`src/rtl/rwt_axis_tag_insert.sv`:
```
// ---------------------------------------------------------------------------
// rwt_axis_tag_insert
//
// Inserts in-band tags into an AXI-Stream. A word that carries a tag request
// is preceded by a two-word escape sequence: the escape word, then a control
// word whose bit 7 is set and whose low bits carry the tag type. A payload
// word that happens to equal the escape word is sent as escape word plus an
// all-zero control word. That control word carries the original keep/last,
// so the downstream sink can rebuild the literal without a third word.
//
// Ports
//   clk              single clock, rising edge
//   aresetn          asynchronous active-low reset (release synchronised)
//   use_tags         1 = tag insertion / escaping enabled, 0 = passthrough
//   tag_escape       escape word value
//   s_axi_t*         upstream AXI-Stream slave (data/keep/last/valid/ready)
//   s_axi_tag_valid  current input word carries a tag (qualified by tvalid)
//   s_axi_tag_type   tag type for the current input word
//   m_axi_t*         downstream AXI-Stream master (data/keep/last/valid/ready)
// ---------------------------------------------------------------------------
module rwt_axis_tag_insert #(
    parameter int unsigned DWIDTH  = 64,
    parameter int unsigned TTWIDTH = 7
) (
    input  logic                  clk,
    input  logic                  aresetn,
    input  logic                  use_tags,
    input  logic [DWIDTH-1:0]     tag_escape,
    input  logic [DWIDTH-1:0]     s_axi_tdata,
    input  logic [DWIDTH/8-1:0]   s_axi_tkeep,
    input  logic                  s_axi_tlast,
    input  logic                  s_axi_tvalid,
    output logic                  s_axi_tready,
    input  logic                  s_axi_tag_valid,
    input  logic [TTWIDTH-1:0]    s_axi_tag_type,
    output logic [DWIDTH-1:0]     m_axi_tdata,
    output logic [DWIDTH/8-1:0]   m_axi_tkeep,
    output logic                  m_axi_tlast,
    output logic                  m_axi_tvalid,
    input  logic                  m_axi_tready
);

    localparam int unsigned KWIDTH = DWIDTH / 8;

    localparam logic [1:0] ST_PASS = 2'd0;
    localparam logic [1:0] ST_CTRL = 2'd1;
    localparam logic [1:0] ST_DATA = 2'd2;

    // Reset synchroniser: assertion is immediate, release takes two clocks.
    logic [1:0] rst_sync_q;
    logic       run;

    always_ff @(posedge clk or negedge aresetn) begin
        if (!aresetn) begin
            rst_sync_q <= '0;
        end else begin
            rst_sync_q <= {rst_sync_q[0], 1'b1};
        end
    end

    assign run = rst_sync_q[1];

    logic [1:0]         state_q, state_d;
    logic               is_tag_q, is_tag_d;
    logic [TTWIDTH-1:0] tag_type_q, tag_type_d;

    always_ff @(posedge clk or negedge aresetn) begin
        if (!aresetn) begin
            state_q    <= ST_PASS;
            is_tag_q   <= 1'b0;
            tag_type_q <= '0;
        end else begin
            state_q    <= state_d;
            is_tag_q   <= is_tag_d;
            tag_type_q <= tag_type_d;
        end
    end

    logic              esc_needed;
    logic [DWIDTH-1:0] ctrl_word;
    logic [DWIDTH-1:0] out_data;
    logic [KWIDTH-1:0] out_keep;
    logic              out_last;
    logic              out_valid;
    logic              in_ready;

    assign esc_needed = use_tags && s_axi_tvalid &&
                        (s_axi_tag_valid || (s_axi_tdata == tag_escape));

    always_comb begin
        state_d    = state_q;
        is_tag_d   = is_tag_q;
        tag_type_d = tag_type_q;

        ctrl_word = '0;
        if (is_tag_q) begin
            ctrl_word[7]           = 1'b1;
            ctrl_word[TTWIDTH-1:0] = tag_type_q;
        end

        // Passthrough is the default; states override only what differs.
        out_data  = s_axi_tdata;
        out_keep  = s_axi_tkeep;
        out_last  = s_axi_tlast;
        out_valid = s_axi_tvalid;
        in_ready  = m_axi_tready;

        case (state_q)
            ST_PASS: begin
                if (esc_needed) begin
                    out_data  = tag_escape;
                    out_keep  = '1;
                    out_last  = 1'b0;
                    out_valid = 1'b1;
                    in_ready  = 1'b0;
                    if (run && m_axi_tready) begin
                        state_d    = ST_CTRL;
                        // A tag request wins over the literal case.
                        is_tag_d   = s_axi_tag_valid;
                        tag_type_d = s_axi_tag_type;
                    end
                end
            end
            ST_CTRL: begin
                out_data  = ctrl_word;
                out_valid = 1'b1;
                if (is_tag_q) begin
                    out_keep = '1;
                    out_last = 1'b0;
                    in_ready = 1'b0;
                    if (run && m_axi_tready) begin
                        state_d = ST_DATA;
                    end
                end else begin
                    // Literal: the control word stands in for the input word,
                    // so it carries its keep/last and consumes it.
                    if (run && m_axi_tready) begin
                        state_d = ST_PASS;
                    end
                end
            end
            ST_DATA: begin
                if (run && m_axi_tready && s_axi_tvalid) begin
                    state_d = ST_PASS;
                end
            end
            default: begin
                state_d   = ST_PASS;
                out_valid = 1'b0;
                in_ready  = 1'b0;
            end
        endcase
    end

    assign m_axi_tvalid = run && out_valid;
    assign s_axi_tready = run && in_ready;
    assign m_axi_tdata  = run ? out_data : '0;
    assign m_axi_tkeep  = run ? out_keep : '0;
    assign m_axi_tlast  = run && out_last;

endmodule

```
`config.mk`:
```
export PLATFORM = ihp-sg13g2
export DESIGN_NAME = rwt_axis_tag_insert
export DESIGN_NICKNAME = d
export VERILOG_FILES = /design/src/rtl/rwt_axis_tag_insert.sv
export SDC_FILE = /design/constraint.sdc
export NUM_CORES = 1
export LEC_CHECK = 0
export ABC_AREA = 1
export BUFFER_PORTS_ARGS = -buffer_cell sg13g2_buf_2
export CAP_MARGIN = 20
export CELL_PAD_IN_SITES_DETAIL_PLACEMENT = 1
export CELL_PAD_IN_SITES_GLOBAL_PLACEMENT = 1
export CORE_MARGIN = 20
export CORE_UTILIZATION = 32
export CTS_CLUSTER_DIAMETER = 200
export DETAILED_ROUTE_END_ITERATION = 12
export MAX_ROUTING_LAYER = Metal4
export PLACE_DENSITY_LB_ADDON = 0.1
export SLEW_MARGIN = 20
export SYNTH_ARGS = -nofsm -noshare
export SYNTH_HDL_FRONTEND = slang
export SYNTH_SLANG_ARGS = --single-unit
```
`constraint.sdc`:
```
create_clock -name clk -period 2.95 [get_ports clk]
set_input_delay 0.59 -clock clk [delete_from_list [all_inputs] [get_ports clk]]
set_output_delay 0.59 -clock clk [all_outputs]
set_load 0.005 [all_outputs]
```
# Word-level counts from Yosys, hierarchy flattened

Index checks and enable logic that the tools add are counted.

Bits of input ports: 150
Register bits after elaboration: 12
Output and inout port bits: 75
Logic and storage cells: 45

Multiplexer cells: 23
Reductions and logical operators: 11
Equality and inequality tests: 7

Operator list:

| cell                 | number |
|---|---|
| $mux W64             | 2 |
| $pmux W64 S2         | 1 |
| $eq A64 B64 Y1       | 1 |
| $mux W8              | 4 |
| $pmux W8 S2          | 1 |
| $mux W2              | 6 |
| $ne A2 B2 Y1 const B | 4 |
| $logic_and A1 B1 Y1  | 7 |
| $pmux W1 S3          | 2 |
| $pmux W2 S3          | 1 |
| $mux W1              | 5 |
| $reduce_and A4 Y1    | 1 |
| $reduce_and A3 Y1    | 1 |
| $eq A2 B1 Y1 const B | 1 |
| $eq A2 B2 Y1 const B | 1 |
| $logic_not A2 Y1     | 1 |
| $pmux W1 S2          | 1 |
| $logic_or A1 B1 Y1   | 1 |

# Logic depth before layout (Yosys ltp)

Gate-level depths: netlist (run 1).

Depth in word-level cells: 6
Mapped depth: 17
Gate-level depth less buffers: 15

# Least setup slack after synthesis (run 1)

No wires, ideal clock.

Kind: input to output
Start point: in s_axi_tdata[61]
End point: out m_axi_tdata[0]
Setup slack: 839 ps
Path buffers: 2
Arrival time: 1521 ps
Stages: 14
Required time: 2360 ps
Cells stage by stage: xor2_1 -> nor2_1 -> nand2_1 -> nor2_2 -> nand2_2 -> nor2_2 -> nand2_2 -> nand2_2 -> nand2_2 -> nor2_2 -> buf_8 -> buf_2 -> nand2_1 -> a21oi_1

Longest elaborated chain between the ends: 6

RTL lines:

| what                | line | RTL |
|---|---|---|
| start, declared     | 29   | `input logic [DWIDTH-1:0] s_axi_tdata,` |
| $eq A64 B64 Y1      | 88   | `(s_axi_tag_valid \|\| (s_axi_tdata == tag_escape));` |
| $logic_or A1 B1 Y1  | 88   |  |
| $logic_and A1 B1 Y1 | 87   | `assign esc_needed = use_tags && s_axi_tvalid &&` |
| $mux W64            | 110  | `if (esc_needed) begin` |
| $pmux W64 S2        | 108  | `case (state_q)` |
| $mux W64            | 157  | `assign m_axi_tdata = run ? out_data : '0;` |
| end, declared       | 36   | `output logic [DWIDTH-1:0] m_axi_tdata,` |

No other way between the ends.

# Worst setup path in the final report (run 1)

Start point: in s_axi_tdata[45]
End point: out m_axi_tdata[19]

Same word-level chain as after synthesis.

==> results.md, run 1 <==
- The total number of nets in the final design is 875.
- The die outline area is 26800 µm².
- Cells with a size suffix above 1 make up 34.7% of the layout.
- The starting density of the core is 32.8%.
- After detailed placement, the total cell area comes to about 7000 µm².
- TritonCTS built the clock tree.
- The first-pass GRT wire length is 30600 µm.
- The first routing iteration left 192 violations.
- In this run the remaining antenna-violating nets after routing total 0.
- The sort of element at the end of the critical path is an output pin.
- The number of post-CTS setup repair buffers is 0.
- The min-delay analysis places its worst path in the category flip-flop to flip-flop.
- The number of global-route vias before repair is 4319.
- The max-slew violation count is 0.
- The clock latency of the later-clocked register in the worst-skew pair is roughly 170 ps.
- The synthesized design contains 12 register bits.
- The area of the core is ~15000 µm².
- The fmax is 371 MHz.
- Routability-driven placement finished with a final weighted congestion of 0.714.
- After global routing, the most crowded layer is Metal2.
- The worst setup path is of the input port to output pin kind.
- The worst path arrival time is 2110 ps.
- The utilization of the core after routing is 47.1%.
- The type of origin of the critical path is an input port.
- The count of hold buffers inserted by post-cts repair is 0.
- The number of nets produced by synthesis is ~630.
- The final instance area is roughly 7000 µm².
- The signal on the critical path passes through buf_2 > xor2_1 > nor2_1 > nand2_1 > nor2_1 > nand2_1 > nor2_2 > nand2_2 > a21oi_1 > buf_2 > buf_1 > o21ai_1 > a21oi_1 > buf_2.
- The cell family contributing the most delay on the critical path is buffers and inverters.
- The clock sink total is 12.
- The overall fraction of global-route tracks in use is around 14%.
- The count of antenna diodes in the layout is 0.
- The worst register-to-register path ends at tag_type_q[0].
- The power per unit of standard cell area is between 100 and 150 nW/µm².
- The number of warnings issued by yosys is 1.
- In the synthesized netlist the dominant register cell turns out to be sg13g2_dfrbpq_1.
- The final setup TNS is 0 ps.
- The setup slack of the most critical reg-to-reg path is 1540 ps.
- Compared with the post-synthesis result, the final layout area differs by 43.4%.
- Entering global routing, the biggest net connects 9 pins.
- The number of cells on the worst reg-to-reg path is 7.
- In the layout the commonest cells are 226 x sg13g2_buf_2, 106 x sg13g2_nand2_1, 70 x sg13g2_a21oi_1.
- The flow ran to the end, and the final reports show no timing, DRC or antenna violations.
- Detailed placement ended at an HPWL of 18800 µm.
- The global routing Metal4 resource utilization is 0%.
- The critical hold path startpoint is rst_sync_q[0].
- The wire length reported by the detailed router is 21200 µm.
- Once the clock tree was built, the resizer swapped 0 gates to a different size.
- In this run the deepest clock path goes through 2 buffers.
- In this run the clock root is driven by a sg13g2_buf_4.
- Setup repair after global routing left no endpoint under its margin.
- The minimum clock period after layout is 2700 ps.
- The site row count is 32.
- The mapped netlist covers 4900 µm².
- The mean instance size in the synthesized netlist is 10.1 µm².
- For the final database, setup skew stands at 3.02 ps.
- In the global route stage, Metal3 resource usage came out at between 10% and 20%.
- The number of buffers added on ports is approximately 220.
- STA puts the critical path data required time at 2360 ps.
- The H-tree depth is 1.
- The netlist uses 24 different library cells.
- For the pin with the worst max-slew slack, the measured transition is 306 ps.
- Measured along the y axis, the die boundary spans 164 µm.
- The sequential fraction of the synthesis area is 12.0%.
- The number of buffers created by CTS is 3.
- Global routing consumed, on the Metal2 layer, a little over a quarter of the routing resources.
- During I/O placement, the number of pins put on the boundary was 225.
- The final route contains 4073 vias.
- The stage delay of the slowest cell on the critical path is 200 ps.
- The initial antenna violation count is 0.
- After global routing the overflow that remains totals 0.
- The largest individual stage delay along the critical path comes from the cell sg13g2_buf_1.
- The synthesized instance count is 483.
- Max-cap violations in this run came to 0.
- Dividing the detail-routed wire length by the instance count gives 29.4 µm.
- The analysis attributes to cell leakage a power of 447 nW.
- The critical path contains buffers and inverters numbering 4 combined.
- The final count of hold timing violations is 0.
- The most numerous cell type found on the critical path is sg13g2_buf_2.
- The clock-pin slew of the registers on the worst-case setup and hold paths is 40 ps.
- The most frequent standard cell in the layout excluding fill and tap cells is sg13g2_buf_2.
- The x dimension of the die is between 150 and 200 µm.
- The worst IR drop on VDD is 2.04 mV.
- The number of well taps is 0.
- After detailed routing, the number of remaining DRC violations is 0.
- The max-fanout violation count is 0.
- The path with the worst hold slack has its endpoint at rst_sync_q[1].
- Before antenna repair, the detailed router went through 6 iterations.
- The largest fanout on the critical path is 8.
- Setup violations remaining at the end of the flow were counted as 0.
- The worst slew margin relative to its limit is 87.8%.
- The fraction of the cycle the final worst path needs is 91.4%.
- The startpoint of the worst-slack reg-to-reg timing path is state_q[1].
- The via density per instance is 5.63.
- Counting instances, the worst hold path has a depth of 0.
==> worst max path at each step <==
stage,start,end,slack (ps),cells after the start
after floorplan,s_axi_tdata[61],m_axi_tdata[0],840,14
after global placement,s_axi_tdata[45],m_axi_tdata[31],300,15
after detailed placement,s_axi_tdata[45],m_axi_tdata[19],220,14
after CTS,s_axi_tdata[45],m_axi_tdata[19],220,14
after global routing,s_axi_tdata[45],m_axi_tdata[23],30,14
final,s_axi_tdata[45],m_axi_tdata[19],250,14
==> layer usage <==
layer / wire (µm) / share of wire, % / vias to the layer above
Metal2: 11700 / 55 / 1905
Metal4: 381 / 1.8 / 0
Metal1: - / - / 2099
Metal3: 9150 / 43 / 69
Metal5: 0 / 0 / -
==> stage by stage <==
step | total power [mW] | instances | setup WS, ps | hold WS (ps)
after floorplan | 0.484 | 483 | 839 | 184
after global placement | 0.694 | 720 | 300 | 185
after detailed placement | 0.710 | 720 | 224 | 189
after CTS | 0.781 | 723 | 216 | 201
after global routing | 0.832 | 723 | 26.3 | 204
final | 0.780 | 723 | 253 | 198
==> kinds of logic after synthesis <==
group           Yosys count  share of synthesized area (%)
buf+inv                  64                           9.85
compound gates          160                           31.2
other cells               1                          0.148
simple gates            191                           30.5
xor+xnor                 55                           16.3
flops                    12                           12.0
==> area by class of cell <==
cell class | count | area [µm²]
tie | 1 | 7.26
clock buffer | 3 | 43.5
multi-input combinational | 406 | 3820
inverter | 30 | 174
sequential | 12 | 588
timing repair buffer | 271 | 2390
fill | 1270 | 7890
==> cell usage after synthesis (all sizes together) (2+ instances only) <==
cell type | instances | area, µm²
nand2 | 113 | 846
a21oi | 70 | 635
nor2 | 55 | 428
xor2 | 55 | 798
o21ai | 48 | 435
a22oi | 40 | 434
buf | 34 | 308
inv | 30 | 174
dfrbpq | 12 | 588
nand3 | 7 | 63.5
nand2b | 6 | 54.4
nor2b | 6 | 54.4
a21o | 2 | 25.4
==> report_power, final <==
| group | switching [mW] | internal, mW |
|---|---|---|
| clock network | 0.0330 | 0.0374 |
| logic | 0.247 | 0.192 |
| registers | 0.0128 | 0.256 |
==> sequential cells by signal, summed over array words and instances, names as in the netlist <==
| name | count |
|---|---|
| is_tag_q | 1 |
| rst_sync_q | 2 |
| state_q | 2 |
| tag_type_q | 7 |
No activity file was read; power rests on OpenSTA's default activity.
==> run 2, diff against run 1 <==
ABC_AREA = unset   (was 1)
CORE_UTILIZATION = 36   (was 32)
CTS_BUF_LIST = sg13g2_buf_8   (was unset)
SETUP_SLACK_MARGIN = 0.5   (was unset)
==> run 2 against run 1 <==
Net effect:
- clock power is 58% higher
- critical endpoint is now m_axi_tdata[57]
- maximum frequency is 1.4% higher
- clock skew hardly changed
- hold slack worse by 2.8 ps
- sequential cell count stayed put
- largest power group unchanged
- combinational power is 18% higher
- cell count is 13% higher
- synthesized cell count is 14% higher
- die area is 6.3% higher
- global-route usage is 2.3 points higher
- area after synthesis is 22% higher
==> results.md, run 2 <==
- The critical path class is input port to output pin.
- Dividing the detail-routed wire length by the instance count gives around 32 µm.
- The total number of nets in the final design is 967.
- The die covers 28500 µm².
- The share of total power dissipated in combinational logic is 57.8%.
- The analysis attributes to net switching a power of 0.326 mW.
- The number of distinct library cells after synthesis is 23.
- The die span in y is 169 µm.
- For this block, wires on Metal2 add up to 14500 µm.
- In the final layout, the share of cells above drive strength 1 is 34.1%.
- The flow ran to the end, and the final reports show no timing, DRC or antenna violations.
- The count of nets left with antenna violations once routing finished came out at 0.
- The final count of hold timing violations came to 0.
- The post-DP HPWL is 22100 µm.
- The register with the most flip-flops in the layout has 7 of them.
- The core region is 16000 µm².
- Walking the worst path, the cells encountered are buf_2 > xor2_1 > nor4_2 > nand4_1 > nor4_2 > o21ai_1 > buf_2 > buf_1 > buf_4 > or2_1 > nand3_1 > buf_2.
- The total of flip-flops plus latches after synthesis is 12.
- Setup repair after global routing could not meet its margin everywhere.
- The first-pass GRT wire length is around 38000 µm.
- The count of hold buffers inserted by post-cts repair is 0.
- The number of buffers and inverters on the critical path is 5.
- The biggest area contributor in the post-synthesis netlist is sg13g2_nand3_1.
- The number of search-and-repair iterations in the first detailed-routing pass is 4.
- The slowest stage of the critical path is the sg13g2_nor4_2 cell.
- The sequential fraction of the synthesis area is 9.85%.
- The internal power of the cells is about 0.58 mW.
- Fill cells in the final layout number 1266.
- On the final layout, the worst clock skew is 2.90 ps.
- In the layout the commonest cells are 223 x sg13g2_buf_2, 177 x sg13g2_nand3_1, 72 x sg13g2_buf_1.
- The mean instance size in the synthesized netlist is 10.8 µm².
- The first routing iteration left 306 violations.
- After detailed routing, the number of remaining DRC violations is 0.
- OpenSTA, run right after detailed placement, puts the worst setup slack at around 76 ps.
- For this run the aggregate overflow at the end of global routing stands at 0.
- The worst setup path is launched from an input port.
- After clock tree synthesis, the clock-pin slew on the worst setup and hold paths is around 30 ps.
- CTS saw 12 sinks.
- Summing all multi-input logic gate instances after layout gives ~5000 µm².
- The most frequent standard cell in the layout excluding fill and tap cells is sg13g2_buf_2.
- The largest net degree at the start of global routing is 9.
- The number of primary I/O pins is 225.
- Across the run, the number of max-cap violations was 0.
- Counting instances in the post-synthesis netlist gives the leading cell types as 177 x sg13g2_nand3_1, 64 x sg13g2_xor2_1, 61 x sg13g2_nand4_1.
- The largest fanout on the critical path is 8.
- At the pin with the least slew margin, the transition time is 302 ps.
- The clock network accounts for 12.5% of the total power.
- The synthesis-to-finish area growth is 52.3%.
- After layout, the design draws a total of 0.901 mW.
- The stage delay of the slowest cell on the critical path is 200 ps.
- Measured in cells, the most critical reg-to-reg path has a length of 4.
- Across all setup checks in the final design, the least slack found is 290 ps.
- In this run the number of H-tree levels came out at 1.
- For this configuration, the core starts out at a cell density of 37.3%.
- By area the synthesized netlist is led by sg13g2_nand3_1 27%, sg13g2_xor2_1 16%, sg13g2_nand4_1 11%.
- The clock tree from TritonCTS is built.
- The number of buffers created by CTS is 3.
- The smallest clock period supported by the final layout is computed as 2660 ps.
- The max-fanout violation count was 0.
- For this run, the number of Yosys warnings is 1.
- Measured against its own limit, the worst slew margin works out to roughly 88%.
- Counting buffers and inverters, the worst setup path is 12 cells deep.
- The final setup TNS is 0 ps.
- The synthesized design devotes to its leading area cell type 26.9% of total area.
- Along the worst hold path, the cell count comes to 0.
- The largest registers in the layout are tag_type_q: 7 flops, rst_sync_q: 2 flops, state_q: 2 flops.
- Based on the critical path, the design can be clocked at up to ~380 MHz.
- At the worst endpoint, the required time is approximately 2400 ps.
- The cell sitting at the root of the clock tree is a sg13g2_buf_8.
- The leading register cell type out of synthesis is sg13g2_dfrbpq_1.
- The path class of the lowest-slack min-delay path is flip-flop to flip-flop.
- The number of nets in the synthesized netlist is 701.
- Dividing the final minimum period by the clock period gives 90.2%.
- The number of well taps is 0.
- The sort of element at the end of the critical path is an output pin.
- After detailed routing, the Metal4 layer carries 724 µm of wire.
- In this run switching power makes up between 30% and 40% of total power.
- The initial antenna violation count is 0.
- In this run the core area contains 33 standard-cell rows.
- The cell family contributing the most delay on the critical path is simple AND/OR/NAND/NOR gates.
- The analysis attributes to cell leakage a power of 401 nW.
- Sequential cells account for 29.7% of the total power.
- The max-slew violation count was 0.
- The number of global-route vias before repair is 5206.
- Counting along the longest clock path gives a buffer depth of 2.
- The wire length reported by the detailed router is 26300 µm.
- The post-layout instance count excluding filler cells is 815.
- The most common cell in the synthesized netlist is sg13g2_nand3_1.
- The combined area of all synthesized cells is 5970 µm².
- The cell with the most instances on the worst path is sg13g2_buf_2.
- The worst IR drop on VDD is 2.27 mV.
- Setup violations remaining at the end of the flow were counted as 0.
- The global placer's final weighted congestion is 0.734.
- The cell count after placement is 799.
- The repair_antennas step left the layout with diodes totalling 0.
- The die is roughly 170 µm wide.
- The routed length on Metal3 is 11000 µm.
- The routed layout has between 5000 and 6000 vias.
- Dividing the detail-routed via count by the number of cells gives 6.17.
- The total area of sequential cells is around 590 µm².
- The synthesized instance count is 551.
- The number of buffers added on ports is 224.
- Across every metal layer, demand over resource in global routing totals around 16%.
- The register containing the most flip-flops in the final layout is tag_type_q.
- For the worst setup path, the data arrival time is 2070 ps.
- In this run the power density over the cells is 99.1 nW/µm².
- The clock latency of the later-clocked register in the worst-skew pair is roughly 130 ps.
run 2: cell count changes in the layout (fill, tap and decap cells not counted), sizes merged, moves of 40 or more:
cell	delta
nand4	+61
nand3	+170
a22oi	-40
nand2	-100
nor2	-53
a21oi	-58
buf	+55
or2	+56
run 2: repair_timing:
item | in CTS | in global routing
pin swaps | 38 | 26
setup buffers | 9 | 4
gates resized for setup | 61 | 31
setup endpoints to repair | 82 | 74
run 2: worst paths after layout:
path	from	end	slack [ps]
worst max-delay path	s_axi_tdata[8]	m_axi_tdata[57]	290
worst min-delay path	rst_sync_q[0]	rst_sync_q[1]	200
worst max register to register	rst_sync_q[1]	tag_type_q[5]	1660
worst min register to register	rst_sync_q[0]	rst_sync_q[1]	200
max in group asynchronous	aresetn	tag_type_q[4]	1990
min in group asynchronous	aresetn	state_q[0]	670
run 2: metal layers:
layer / vias up / global-route usage (%) / part of all wire, %
Metal5: - / - / 0
Metal4: 0 / 0.418 / 2.8
Metal3: 127 / 17.5 / 42
Metal2: 2365 / 30.6 / 55
Metal1: 2535 / - / -
run 2: area by class of cell:
| cell class | count | share of cell area (%) |
|---|---|---|
| Multi-Input combinational cell | 468 | 55.2 |
| Tie cell | 1 | 0.0798 |
| Inverter | 5 | 0.299 |
| Clock buffer | 3 | 0.778 |
| Sequential cell | 12 | 6.46 |
| Timing Repair Buffer | 326 | 37.2 |
run 2: kinds of logic (layout without fill, tap and decap cells):
kind of cell	Yosys count	after routing	synth area share, %
DFF	12	12	9.85
AOI/OAI and AO/OA	48	48	7.84
buffers and inverters	70	334	9.18
muxes	8	8	2.43
other	1	1	0.122
and+or+nand+nor	348	348	55.0
xor gates and xnor gates	64	64	15.6
run 2: power by group through the flow:
stage	sequential, mW	combinational [mW]	clock (mW)
floorplan	0.263	0.230	0
global placement	0.269	0.449	0
detailed placement	0.270	0.464	0
CTS	0.268	0.495	0.114
global route	0.271	0.565	0.121
finish	0.268	0.521	0.112
run 2: stage by stage:
step           util, %  area [µm²]  hold slack, ps
2_1_floorplan        -        5970             184
3_3_place_gp      51.0        8150             185
3_5_place_dp      51.0        8150             189
4_1_cts           54.6        8730             197
5_1_grt           56.9        9090             201
6_report          56.9        9090             196
